==> config.mk <==
export PLATFORM = ihp-sg13g2
export DESIGN_NAME = axi4lite_master_bridge
export DESIGN_NICKNAME = d
export VERILOG_FILES = /design/src/rtl/axi4lite_master_bridge.sv
export SDC_FILE = /design/constraint.sdc
export NUM_CORES = 1
export LEC_CHECK = 0
export ABC_CLOCK_PERIOD_IN_PS = 1110
export BUFFER_PORTS_ARGS = -buffer_cell sg13g2_buf_2
export CORE_ASPECT_RATIO = 1.1
export CORE_MARGIN = 25
export CORE_UTILIZATION = 40
export DETAILED_ROUTE_END_ITERATION = 10
export HOLD_SLACK_MARGIN = 0.06
export PLACE_DENSITY = 0.74
export SETUP_SLACK_MARGIN = 0.15
export SYNTH_ARGS = -nofsm -noshare
export SYNTH_HDL_FRONTEND = slang
export SYNTH_SLANG_ARGS = --single-unit
==> constraint.sdc <==
create_clock -name clk_i -period 1.11 [get_ports clk_i]
set_clock_uncertainty 0.15 [all_clocks]
set_input_delay 0.1665 -clock clk_i [delete_from_list [all_inputs] [get_ports clk_i]]
set_output_delay 0.1665 -clock clk_i [all_outputs]
set_load 0.05 [all_outputs]
==> src/rtl/axi4lite_master_bridge.sv <==
// rtl/axi4lite_master_bridge.sv - single-outstanding valid/ready command to AXI4-Lite master bridge
//
// Takes one command at a time, either a read or a write, and issues it on the AXI4-Lite
// master channels. The read data and the response code are returned on the rsp port.
// All outputs are registered.
//
// Ports:
//   clk_i, rst_i          clock, synchronous active-high reset
//   cmd_*                 command request (valid/ready): we, addr, wdata, wstrb, qos
//   rsp_*                 response (valid/ready): we echo, rdata (0 for writes), resp
//   aw_*, w_*, b_*        AXI4-Lite write address, write data and write response channels
//   ar_*, r_*             AXI4-Lite read address and read data channels

module axi4lite_master_bridge #(
  parameter int ADDR_WIDTH = 32,
  parameter int DATA_WIDTH = 32,
  parameter int RESP_WIDTH = 1,
  localparam int STRB_WIDTH = DATA_WIDTH / 8
) (
  input  logic                  clk_i,
  input  logic                  rst_i,
  input  logic                  cmd_valid,
  output logic                  cmd_ready,
  input  logic                  cmd_we,
  input  logic [ADDR_WIDTH-1:0] cmd_addr,
  input  logic [DATA_WIDTH-1:0] cmd_wdata,
  input  logic [STRB_WIDTH-1:0] cmd_wstrb,
  input  logic [3:0]            cmd_qos,
  output logic                  rsp_valid,
  input  logic                  rsp_ready,
  output logic                  rsp_we,
  output logic [DATA_WIDTH-1:0] rsp_rdata,
  output logic [RESP_WIDTH-1:0] rsp_resp,
  output logic [ADDR_WIDTH-1:0] aw_addr,
  output logic [3:0]            aw_qos,
  output logic                  aw_valid,
  input  logic                  aw_ready,
  output logic [DATA_WIDTH-1:0] w_data,
  output logic [STRB_WIDTH-1:0] w_strb,
  output logic                  w_valid,
  input  logic                  w_ready,
  input  logic [RESP_WIDTH-1:0] b_resp,
  input  logic                  b_valid,
  output logic                  b_ready,
  output logic [ADDR_WIDTH-1:0] ar_addr,
  output logic [3:0]            ar_qos,
  output logic                  ar_valid,
  input  logic                  ar_ready,
  input  logic [DATA_WIDTH-1:0] r_data,
  input  logic [RESP_WIDTH-1:0] r_resp,
  input  logic                  r_valid,
  output logic                  r_ready
);

  typedef enum logic [2:0] {
    IDLE    = 3'd0,
    WR_REQ  = 3'd1,
    WR_RESP = 3'd2,
    RD_REQ  = 3'd3,
    RD_RESP = 3'd4,
    RSP     = 3'd5
  } state_t;

  state_t state;

  always_ff @(posedge clk_i) begin
    if (rst_i) begin
      state     <= IDLE;
      cmd_ready <= 1'b0;
      rsp_valid <= 1'b0;
      rsp_we    <= 1'b0;
      rsp_rdata <= '0;
      rsp_resp  <= '0;
      aw_addr   <= '0;
      aw_qos    <= '0;
      aw_valid  <= 1'b0;
      w_data    <= '0;
      w_strb    <= '0;
      w_valid   <= 1'b0;
      b_ready   <= 1'b0;
      ar_addr   <= '0;
      ar_qos    <= '0;
      ar_valid  <= 1'b0;
      r_ready   <= 1'b0;
    end else begin
      case (state)
        IDLE: begin
          // cmd_ready comes up on the first cycle out of reset and stays up while idle
          cmd_ready <= 1'b1;
          if (cmd_valid && cmd_ready) begin
            cmd_ready <= 1'b0;
            aw_addr   <= cmd_addr;
            ar_addr   <= cmd_addr;
            aw_qos    <= cmd_qos;
            ar_qos    <= cmd_qos;
            w_data    <= cmd_wdata;
            w_strb    <= cmd_wstrb;
            rsp_we    <= cmd_we;
            if (cmd_we) begin
              aw_valid <= 1'b1;
              w_valid  <= 1'b1;
              state    <= WR_REQ;
            end else begin
              ar_valid <= 1'b1;
              state    <= RD_REQ;
            end
          end
        end

        WR_REQ: begin
          // aw and w retire independently; a channel is done once its valid is low
          // or its handshake is happening on this edge
          if (aw_valid && aw_ready) aw_valid <= 1'b0;
          if (w_valid && w_ready)   w_valid  <= 1'b0;
          if ((!aw_valid || aw_ready) && (!w_valid || w_ready)) begin
            b_ready <= 1'b1;
            state   <= WR_RESP;
          end
        end

        WR_RESP: begin
          if (b_valid && b_ready) begin
            rsp_resp  <= b_resp;
            rsp_rdata <= '0;
            b_ready   <= 1'b0;
            rsp_valid <= 1'b1;
            state     <= RSP;
          end
        end

        RD_REQ: begin
          if (ar_valid && ar_ready) begin
            ar_valid <= 1'b0;
            r_ready  <= 1'b1;
            state    <= RD_RESP;
          end
        end

        RD_RESP: begin
          if (r_valid && r_ready) begin
            rsp_rdata <= r_data;
            rsp_resp  <= r_resp;
            r_ready   <= 1'b0;
            rsp_valid <= 1'b1;
            state     <= RSP;
          end
        end

        RSP: begin
          if (rsp_valid && rsp_ready) begin
            rsp_valid <= 1'b0;
            cmd_ready <= 1'b1;
            state     <= IDLE;
          end
        end

        default: state <= IDLE;
      endcase
    end
  end

endmodule

Yosys cells after proc, flatten, opt, wreduce, memory -nomap -nowiden. Cells that the tools add are included.

Register bits after elaboration: 116. Bits in latches: 0. Bits in writable memories: 0. ROM bits: 0. Output and inout bits: 149. Logic and storage cells: 97. Memories: 0.

$add $sub $neg: 0. $mul: 0. Div/mod/pow operators: 0. Magnitude comparators: 0. Eq/ne operators: 15. Shift operators: 0. Multiplexer cells: 37. Bitwise operators: 0. Reduce and logical (&&, ||, !) cells: 30.

Operators by type and width (count): 32-bit two-way mux (2); 32-bit one-hot mux with 2 select lines (1); 2-bit != test, second input constant (10); 1-bit two-way mux (18); 3-bit two-way mux (6); 3-bit one-hot mux with 6 select lines (1); 4-bit AND reduction (4); 1-bit one-hot mux with 2 select lines (7); 2-bit nonzero test (6); 3-bit AND reduction (3); 1-bit logical AND (8); 3-bit by 2-bit equality test with 1-bit output, second input constant (2); 3-bit equality test, second input constant (2); 6-bit AND reduction (1); 2-bit AND reduction (2); 3-bit by 1-bit equality test with 1-bit output, second input constant (1); 3-bit logical NOT (1); 1-bit one-hot mux with 3 select lines (1); 3-bit nonzero test (1); 1-bit logical NOT (2); 1-bit logical OR (2); 2-bit two-way mux (1).

Depth between registers and ports, before layout. Gate-level depths: netlist of the first run.

Depth after elaboration: 5. Depth in mapped cells: 8. Gate-level depth less buffers: 5.

Worst setup path before layout of the first run. No wires, ideal clock.

Kind: register to register. Start point: register cmd_ready. End point: register ar_addr[0]. Library setup time: 126 ps. Data arrival time: 968 ps. Data required time: 834 ps. Path slack: -134 ps. Stages on the path, launching flop included: 7. Clock period less this slack: 1244 ps. Cells stage by stage: dfrbpq_1 > nand2_1 > or3_1 > buf_2 > buf_1 > nand2_1 > a21oi_1.

Longest elaborated chain between the ends: 2.

RTL lines: start, declared (RTL line 23) `output logic cmd_ready,`; start signal, assigned (RTL line 69) `cmd_ready <= 1'b0;`; start signal, assigned (RTL line 89) `cmd_ready <= 1'b1;`; start signal, assigned (RTL line 91) `cmd_ready <= 1'b0;`; 1-bit logical AND (RTL line 90) `if (cmd_valid && cmd_ready) begin`; 2-bit AND reduction (no line); end signal, assigned (RTL line 93) `ar_addr <= cmd_addr;`; end, declared (RTL line 45) `output logic [ADDR_WIDTH-1:0] ar_addr,`.

No other way between the ends. A chain may end at the register's enable or synchronous reset.

Worst setup path after layout of the first run.
Start point: register state[1]. End point: register r_ready.

Longest elaborated chain between the ends: 3. Elaborated cells between the ends (all ways): 7. Those cells by class: 4 x eq/ne; 1 x mux; 2 x reduce/logical.

RTL lines: start, declared (RTL line 64) `state_t state;`; start signal, assigned (RTL line 68) `state <= IDLE;`; start signal, assigned (RTL line 102) `state <= WR_REQ;`; start signal, assigned (RTL line 105) `state <= RD_REQ;`; 3-bit by 2-bit equality test with 1-bit output / 3-bit equality test (equally long branches) (RTL line 86) `case (state)`; 2-bit != test (no line) / 2-bit nonzero test (equally long branches); 3-bit AND reduction (no line); end signal, assigned (RTL line 84) `r_ready <= 1'b0;`; end signal, assigned (RTL line 134) `r_ready <= 1'b1;`; end signal, assigned (RTL line 143) `r_ready <= 1'b0;`; end, declared (RTL line 52) `output logic r_ready`.

Parallel ways exist; a longest one is shown, timed or not.

==> flow_metrics.tcl, run 1 <==
set metrics [dict create \
    status "finished, violations left" \
    violations "max-fanout violations, negative setup slack" \
    synthTopCellsByCount "nand2_1, dfrbpq_1, a21oi_1, buf_1, nand3_1" \
    internal-power_w 0.01422 \
    place_hpwl_mm 22.10 \
    core_area_sq_um 23390 \
    regArea_sq_um 5891 \
    worstSetupPathType "flip-flop to flip-flop" \
    fillers 301 \
    ys_types 28 \
    path_delay_family "simple AND/OR/NAND/NOR gates" \
    regToRegEndpoint "r_ready" \
    cts_hold_buffers 113 \
    reg2regPathDepth 6 \
    slew-limit-headroom 0.8975 \
    setup_ws_ns -0.4280 \
    dp_slack_ns -0.1153 \
    fmax_mhz 650.2 \
    worstHoldPathCells 5 \
    p_switching_w 0.005808 \
    wl_per_cell_microns 43.48 \
    critPathRequiredTime_ns 1.18 \
    cp-end-kind "flip-flop" \
    utilization 0.9652 \
    rows 42 \
    drtIter0Drc 878 \
    crit_chain "buf_8, nand2b_2, nor2_2, a22oi_1, a221oi_1, nor2b_1" \
    cp-startpoint "state[1]" \
    well_tap_count 0 \
    start_util 0.4118 \
    leakage_nw 443.4 \
    cts_tree "built" \
    drv_slew 0 \
    firstDrtPassIters 6 \
    port_buffers 264 \
    cts-htree-levels 5 \
    synth.most_common_cell "nand2_1" \
    numCtsBuffers 49 \
    period_minus_slack_ns 1.538 \
    drc 0 \
    p_sw_frac 0.2900 \
    worstSetupEndpoint "r_ready" \
    grt_overflow 0 \
    grt_antenna_before_repair 0 \
    grt_pass1_wl_mm 66.25 \
    insertion_delay_ns 0.37 \
    cts.clk_slew.worst_paths_ns 0.03 \
    cpMaxStageDelayCell "a221oi_1" \
    worst-path-buf-inv 1 \
    vdd_drop_max_v 0.01514 \
    drive_gt1_frac 0.5831 \
    final_nets 1429 \
    die_width_microns 198.0 \
    yosys_warnings 1 \
    drv_fanout 1 \
    max_stage_delay_ns 0.23 \
    grt_pass1_vias 7427 \
    grtUsageTotal 0.1467 \
    synth.avg_cell_area_sq_um 16.44 \
    clock_sinks 116 \
    ys_ff_latch 116 \
    p_per_area_nw_per_um2 886.8 \
    fin_crit_sh 1.386 \
    setup_viol 115 \
    rrSetupSlack_ns -0.43 \
    seq_area_frac_synth 0.5898 \
    ant_nets 0 \
    die-area_sq_um 42120 \
    min_path_type "primary input to flip-flop" \
    stdcell_count 1324 \
    vias 8498 \
    grt_max_degree 17 \
    whs_ns 0.1231 \
    diodes 0 \
    viasPerCell 6.418 \
    finalHoldViolations 0 \
    ctsRootBufferMaster "buf_8" \
    wirelength_mm 57.57 \
    power.total_w 0.02002 \
    rsz0062_at_grt "true" \
    synthTopCellsByArea "dfrbpq_1, nand2_1, a21oi_1" \
    clk_path_buf_depth 3 \
    clkPwrFrac 0.318 \
    gp_congestion 0.5958 \
    multi_input_area_sq_um 4315 \
    synth_cells 586 \
    startpoint_type "flip-flop" \
    worstPathArrival_ns 1.61 \
    synth_area_leader_cell "dfrbpq_1" \
    crit_cells 6 \
    hp-start "ar_ready" \
    worst-path-max-fanout 4 \
    seq_power_share 0.341 \
    syn2layout_area_growth_pct 134.4 \
    synth_top_area_frac 0.5898 \
    dp.cells 991 \
    pwr-share-comb 0.341 \
    die_h_microns 212.8 \
    ys.flop_type "dfrbpq_1" \
    maxCapViolations 0 \
    io_pins 265 \
    reg2reg_from "state[1]" \
    worst_slew_pin_slew_ns 0.2571 \
    synth_area_sq_um 9634 \
]
## layout make-up
cell class | count | share of cell area
Timing Repair Buffer | 642 | 0.4404
Sequential cell | 116 | 0.2609
Multi-Input combinational cell | 386 | 0.1911
Clock buffer | 50 | 0.06693
Tie cell | 116 | 0.03728
Clock inverter | 12 | 0.002893
Inverter | 2 | 0.0004821
## cell families after synthesis
kind of cell | count (synthesis) | share of synthesized area
DFF | 116 | 0.5898
other | 1 | 0.0007533
AOI/OAI and AO/OA | 118 | 0.1122
buffers and inverters | 83 | 0.07514
and+or+nand+nor | 265 | 0.2164
muxes | 3 | 0.005650
## what timing repair did
item | CTS | global route
hold endpoints to repair | 114 | 1
endpoints found under the setup margin | 265 | 265
resized for setup | 531 | 71
setup buffers | 91 | 67
pin swaps | 78 | 48
## metrics by stage
stage / TNS, ns / cell area (sq um)
6_report: -20.00 / 22580
3_3_place_gp: -1.667 / 14130
5_1_grt: -25.35 / 22580
4_1_cts: -4.704 / 21660
3_5_place_dp: -4.129 / 14130
2_1_floorplan: -1.120 / 11490
## metal layers
layer | GRT usage | vias to the layer above | wire (microns)
Metal3 | 0.1716 | 892 | 19340
Metal4 | 0.02778 | 18 | 9657
Metal5 | 0 | - | 59
Metal1 | - | 3347 | -
Metal2 | 0.4191 | 4241 | 28510
## layout by cell type, fill, tap and decap left out, types with 2 or more instances in the layout
| master | synthesis | layout |
|---|---|---|
| buf_1 | 58 | 182 |
| dfrbpq_2 | 0 | 115 |
| nor2b_2 | 0 | 2 |
| nand2b_1 | 5 | 5 |
| nor2_2 | 1 | 4 |
| dlygate4sd3_1 | 0 | 113 |
| buf_8 | 5 | 219 |
| nor3_2 | 1 | 5 |
| buf_16 | 0 | 41 |
| nand2_2 | 0 | 168 |
| a21oi_2 | 0 | 78 |
| o21ai_1 | 3 | 3 |
| nand3_1 | 34 | 34 |
| and2_1 | 6 | 6 |
| buf_2 | 16 | 133 |
| inv_1 | 2 | 14 |
| buf_4 | 2 | 4 |
| a22oi_1 | 3 | 3 |
| a21oi_1 | 111 | 33 |
| tiehi | 1 | 116 |
| nor2b_1 | 6 | 4 |
| or2_1 | 3 | 3 |
| nor3_1 | 6 | 2 |
| mux2_1 | 3 | 3 |
| nand2_1 | 186 | 18 |
| nand4_1 | 2 | 2 |
| nor2_1 | 9 | 6 |
## how the worst min path moves through the flow
stage	endpoint	slack, ns
floorplan	ar_addr[10]	0.12
global placement	rsp_rdata[31]	0.13
detailed placement	rsp_rdata[31]	0.13
CTS	ar_valid	-0.06
global route	ar_valid	0.10
finish	ar_valid	0.12
## power groups by stage
stage | Combinational (W) | Sequential [W] | Clock (W)
6_report | 0.00683 | 0.00683 | 0.00637
5_1_grt | 0.00702 | 0.00684 | 0.00654
4_1_cts | 0.00593 | 0.00675 | 0.00607
3_5_place_dp | 0.00385 | 0.00660 | 0
3_3_place_gp | 0.00381 | 0.00659 | 0
2_1_floorplan | 0.00213 | 0.00726 | 0
## state kept, by name, summed over array words and instances, names as in the netlist, 3 cells and up
register	flops
rsp_rdata	32
ar_qos	4
w_data	32
ar_addr	32
w_strb	4
state	3
## tightest hold or removal path: stages
cell and delay, ns:
buf_2 0.06, nand2_1 0.10, nand2b_1 0.11, o21ai_1 0.09, nor2_1 0.07
(Power assumes the default switching activity.)
==> run 2: changes to the inputs <==
Settings changed: CORE_ASPECT_RATIO 1.1 to 0.9, HOLD_SLACK_MARGIN 0.06 to default.
==> flow_metrics.tcl, run 2 <==
set metrics [dict create \
    synth.avg_cell_area_sq_um 16.44 \
    numCtsBuffers 49 \
    grt_antenna_before_repair 1 \
    io_pins 265 \
    ys_ff_latch 116 \
    ys_types 28 \
    postGrtWorstEndpoint "rsp_rdata[21]$_SDFFE_PP0P_/D" \
    synthTopCellsByCount "nand2_1, dfrbpq_1, a21oi_1, buf_1, nand3_1" \
    synthTopCellsByArea "dfrbpq_1, nand2_1, a21oi_1" \
    synth_cells 586 \
    synth_area_sq_um 9634 \
    placed_area_sq_um 13970 \
    die_width_microns 213.6 \
    yosys_warnings 1 \
    haltStage "global routing (5_1_grt)" \
    synth_top_area_frac 0.5898 \
    place_hpwl_mm 22.35 \
    die_h_microns 197.2 \
    clk_path_buf_depth 3 \
    error "[ERROR DPL-0033] detailed placement checks failed during check placement." \
    dp_slack_ns -0.3160 \
    synth_area_leader_cell "dfrbpq_1" \
    clock_sinks 116 \
    gp_congestion 0.6046 \
    rows 38 \
    ys.flop_type "dfrbpq_1" \
    status "stopped before the end" \
    ctsRootBufferMaster "buf_8" \
    synth.most_common_cell "nand2_1" \
    port_buffers 264 \
    start_util 0.4122 \
    grt_max_degree 17 \
    cts-htree-levels 5 \
    seq_area_frac_synth 0.5898 \
    worst-ep-kind "register data pin" \
]
[run 2: cell counts after synthesis]
No cell type changed its count.
[run 2: cell families after synthesis]
logic type | share of synthesized area
flops | 0.5898
simple gates | 0.2164
other cells | 0.0007533
mux | 0.005650
compound gates | 0.1122
buf+inv | 0.07514
[run 2: metrics by stage]
stage | setup TNS [ns] | instances | hold slack, ns
after floorplan | -1.120 | 701 | 0.1199
after global placement | -5.634 | 983 | 0.1273
after detailed placement | -8.774 | 984 | 0.1310
after CTS | -6.954 | 1258 | -0.04377
[run 2: timing repair]
action	CTS
pin swaps	91
setup buffers	101
resized for setup	542
hold buffers	112
endpoints found under the hold margin	115
endpoints found under the setup margin	265
==> run 3: changes to the inputs <==
Settings changed: ABC_CLOCK_PERIOD_IN_PS 1110 to 1400, CORE_ASPECT_RATIO 0.9 to default, CORE_UTILIZATION 40 to 25, PLACE_DENSITY 0.74 to default, PLACE_DENSITY_LB_ADDON from default to 0.15, SETUP_SLACK_MARGIN 0.15 to default.
Clock period 1.11 ns to 1.4 ns, I/O delays scaled along.
==> flow_metrics.tcl, run 3 (synthesized netlist as in run 1, its figures left out) <==
set metrics [dict create \
    highest_layer "Metal4" \
    grt_pass1_vias 5984 \
    vdd_drop_max_v 0.009065 \
    p_per_area_nw_per_um2 773.9 \
    drt-metal2-wl_mm 15.46 \
    worstPathArrival_ns 1.36 \
    io_pins 265 \
    setup_viol 0 \
    die_width_microns 246.3 \
    hp-start "rst_i" \
    p_switching_w 0.003235 \
    p_sw_frac 0.2540 \
    dr_wl_metal3_mm 13.49 \
    tns_ns 0 \
    fillers 2285 \
    rows 51 \
    drive_gt1_frac 0.3067 \
    syn2layout_area_growth_pct 70.79 \
    reg2reg_from "state[1]" \
    cp-startpoint "b_valid" \
    wl_per_cell_microns 25.58 \
    port_buffers 264 \
    start_util 0.2552 \
    drv_slew 0 \
    ant_nets 0 \
    drc 0 \
    wirelength_mm 29.11 \
    stdcell_count 1138 \
    well_tap_count 0 \
    die_h_microns 246.3 \
    viasPerCell 4.747 \
    grt_max_degree 17 \
    grtUsageTotal 0.06321 \
    critPathRequiredTime_ns 1.48 \
    violations "max-fanout violations" \
    status "finished, violations left" \
    fmax_mhz 778.8 \
    numCtsBuffers 49 \
    drtIter0Drc 247 \
    cts.clk_slew.worst_paths_ns 0.02 \
    reg_top3 "ar_addr (32), rsp_rdata (32), w_data (32)" \
    insertion_delay_ns 0.36 \
    cts_tree "built" \
    pwr-share-comb 0.219 \
    worst_slew_pin_slew_ns 0.2395 \
    die-area_sq_um 60670 \
    period_minus_slack_ns 1.284 \
    grt_overflow 0 \
    leakage_nw 1464 \
    clock_sinks 116 \
    drv_fanout 1 \
    rsz0062_at_grt "false" \
    power.total_w 0.01273 \
    multi_input_area_sq_um 3224 \
    grt_pass1_wl_mm 43.44 \
    cts-htree-levels 5 \
    final_common_cell "buf_2" \
    place_hpwl_mm 22.84 \
    core_area_sq_um 37750 \
    metal4_length_microns 154 \
    final_nets 1244 \
    diodes 0 \
    slew-limit-headroom 0.9045 \
    firstDrtPassIters 4 \
    gp_congestion 0.5743 \
    grt_antenna_before_repair 0 \
    final_cell_mix "buf_2, nand2_1, tiehi, dfrbpq_1, a21oi_1" \
    maxCapViolations 0 \
    fin_crit_sh 0.9172 \
    clk_path_buf_depth 3 \
    regArea_sq_um 5685 \
    startpoint_type "primary input" \
    seq_power_share 0.407 \
    dp.cells 965 \
    dp_slack_ns 0.08630 \
    setup_ws_ns 0.1159 \
    ctsRootBufferMaster "buf_8" \
    vias 5402 \
    min_path_type "primary input to flip-flop" \
    internal-power_w 0.009498 \
    finalHoldViolations 0 \
    cp-end-kind "flip-flop" \
    worstSetupPathType "primary input to flip-flop" \
    clkPwrFrac 0.375 \
    worst-path-max-fanout 8 \
]
-- run 3: cell type report --
| type | count | area share |
|---|---|---|
| Clock buffer | 49 | 0.09141 |
| Clock inverter | 12 | 0.003970 |
| Inverter | 2 | 0.0006616 |
| Multi-Input combinational cell | 386 | 0.1959 |
| Sequential cell | 116 | 0.3455 |
| Tie cell | 116 | 0.05116 |
| Timing Repair Buffer | 457 | 0.3114 |
-- run 3: final timing paths --
check / to / slack [ns] / cells after the start
setup / recovery: rsp_rdata[14] / 0.12 / 9
hold / removal: ar_addr[25] / 0.02 / 3
setup reg to reg: rsp_rdata[14] / 0.12 / 7
hold reg to reg: rsp_rdata[6] / 0.14 / 2
-- run 3: power by group through the flow --
stage	Clock (W)	Sequential [W]	Combinational [W]
5_1_grt	0.00505	0.00521	0.00300
3_5_place_dp	0	0.00522	0.00261
4_1_cts	0.00487	0.00518	0.00281
3_3_place_gp	0	0.00521	0.00262
2_1_floorplan	0	0.00572	0.00111
6_report	0.00477	0.00518	0.00279
-- run 3: layer usage --
layer	global-route usage	vias to the layer above
Metal1	-	2968
Metal2	0.1503	2414
Metal3	0.1068	20
Metal4	0	0
Metal5	0	-
-- run 3: stage by stage --
step / cell area (sq um) / util / hold WS [ns]
CTS: 16430 / 0.4353 / 0.01740
global placement: 13070 / 0.3462 / 0.1308
finish: 16450 / 0.4358 / 0.01823
global route: 16450 / 0.4358 / 0.02561
floorplan: 10470 / - / 0.1658
detailed placement: 13070 / 0.3462 / 0.1320
-- run 3: what timing repair did --
| action | 4_1_cts | 5_1_grt |
|---|---|---|
| hold buffers | 110 | 0 |
| setup buffers | 0 | 2 |
| endpoints found under the setup margin | 0 | 3 |
| gates resized for setup | 0 | 2 |
| hold endpoints to repair | 110 | 0 |
-- run 3: worst max-delay path, cell delays in order --
cell and delay (ns):
dlygate4sd3_1 0.36, buf_2 0.09, and2_1 0.10, a22oi_1 0.09
nor2_1 0.11, buf_8 0.11, buf_2 0.12, nand3_1 0.09
a21oi_1 0.09
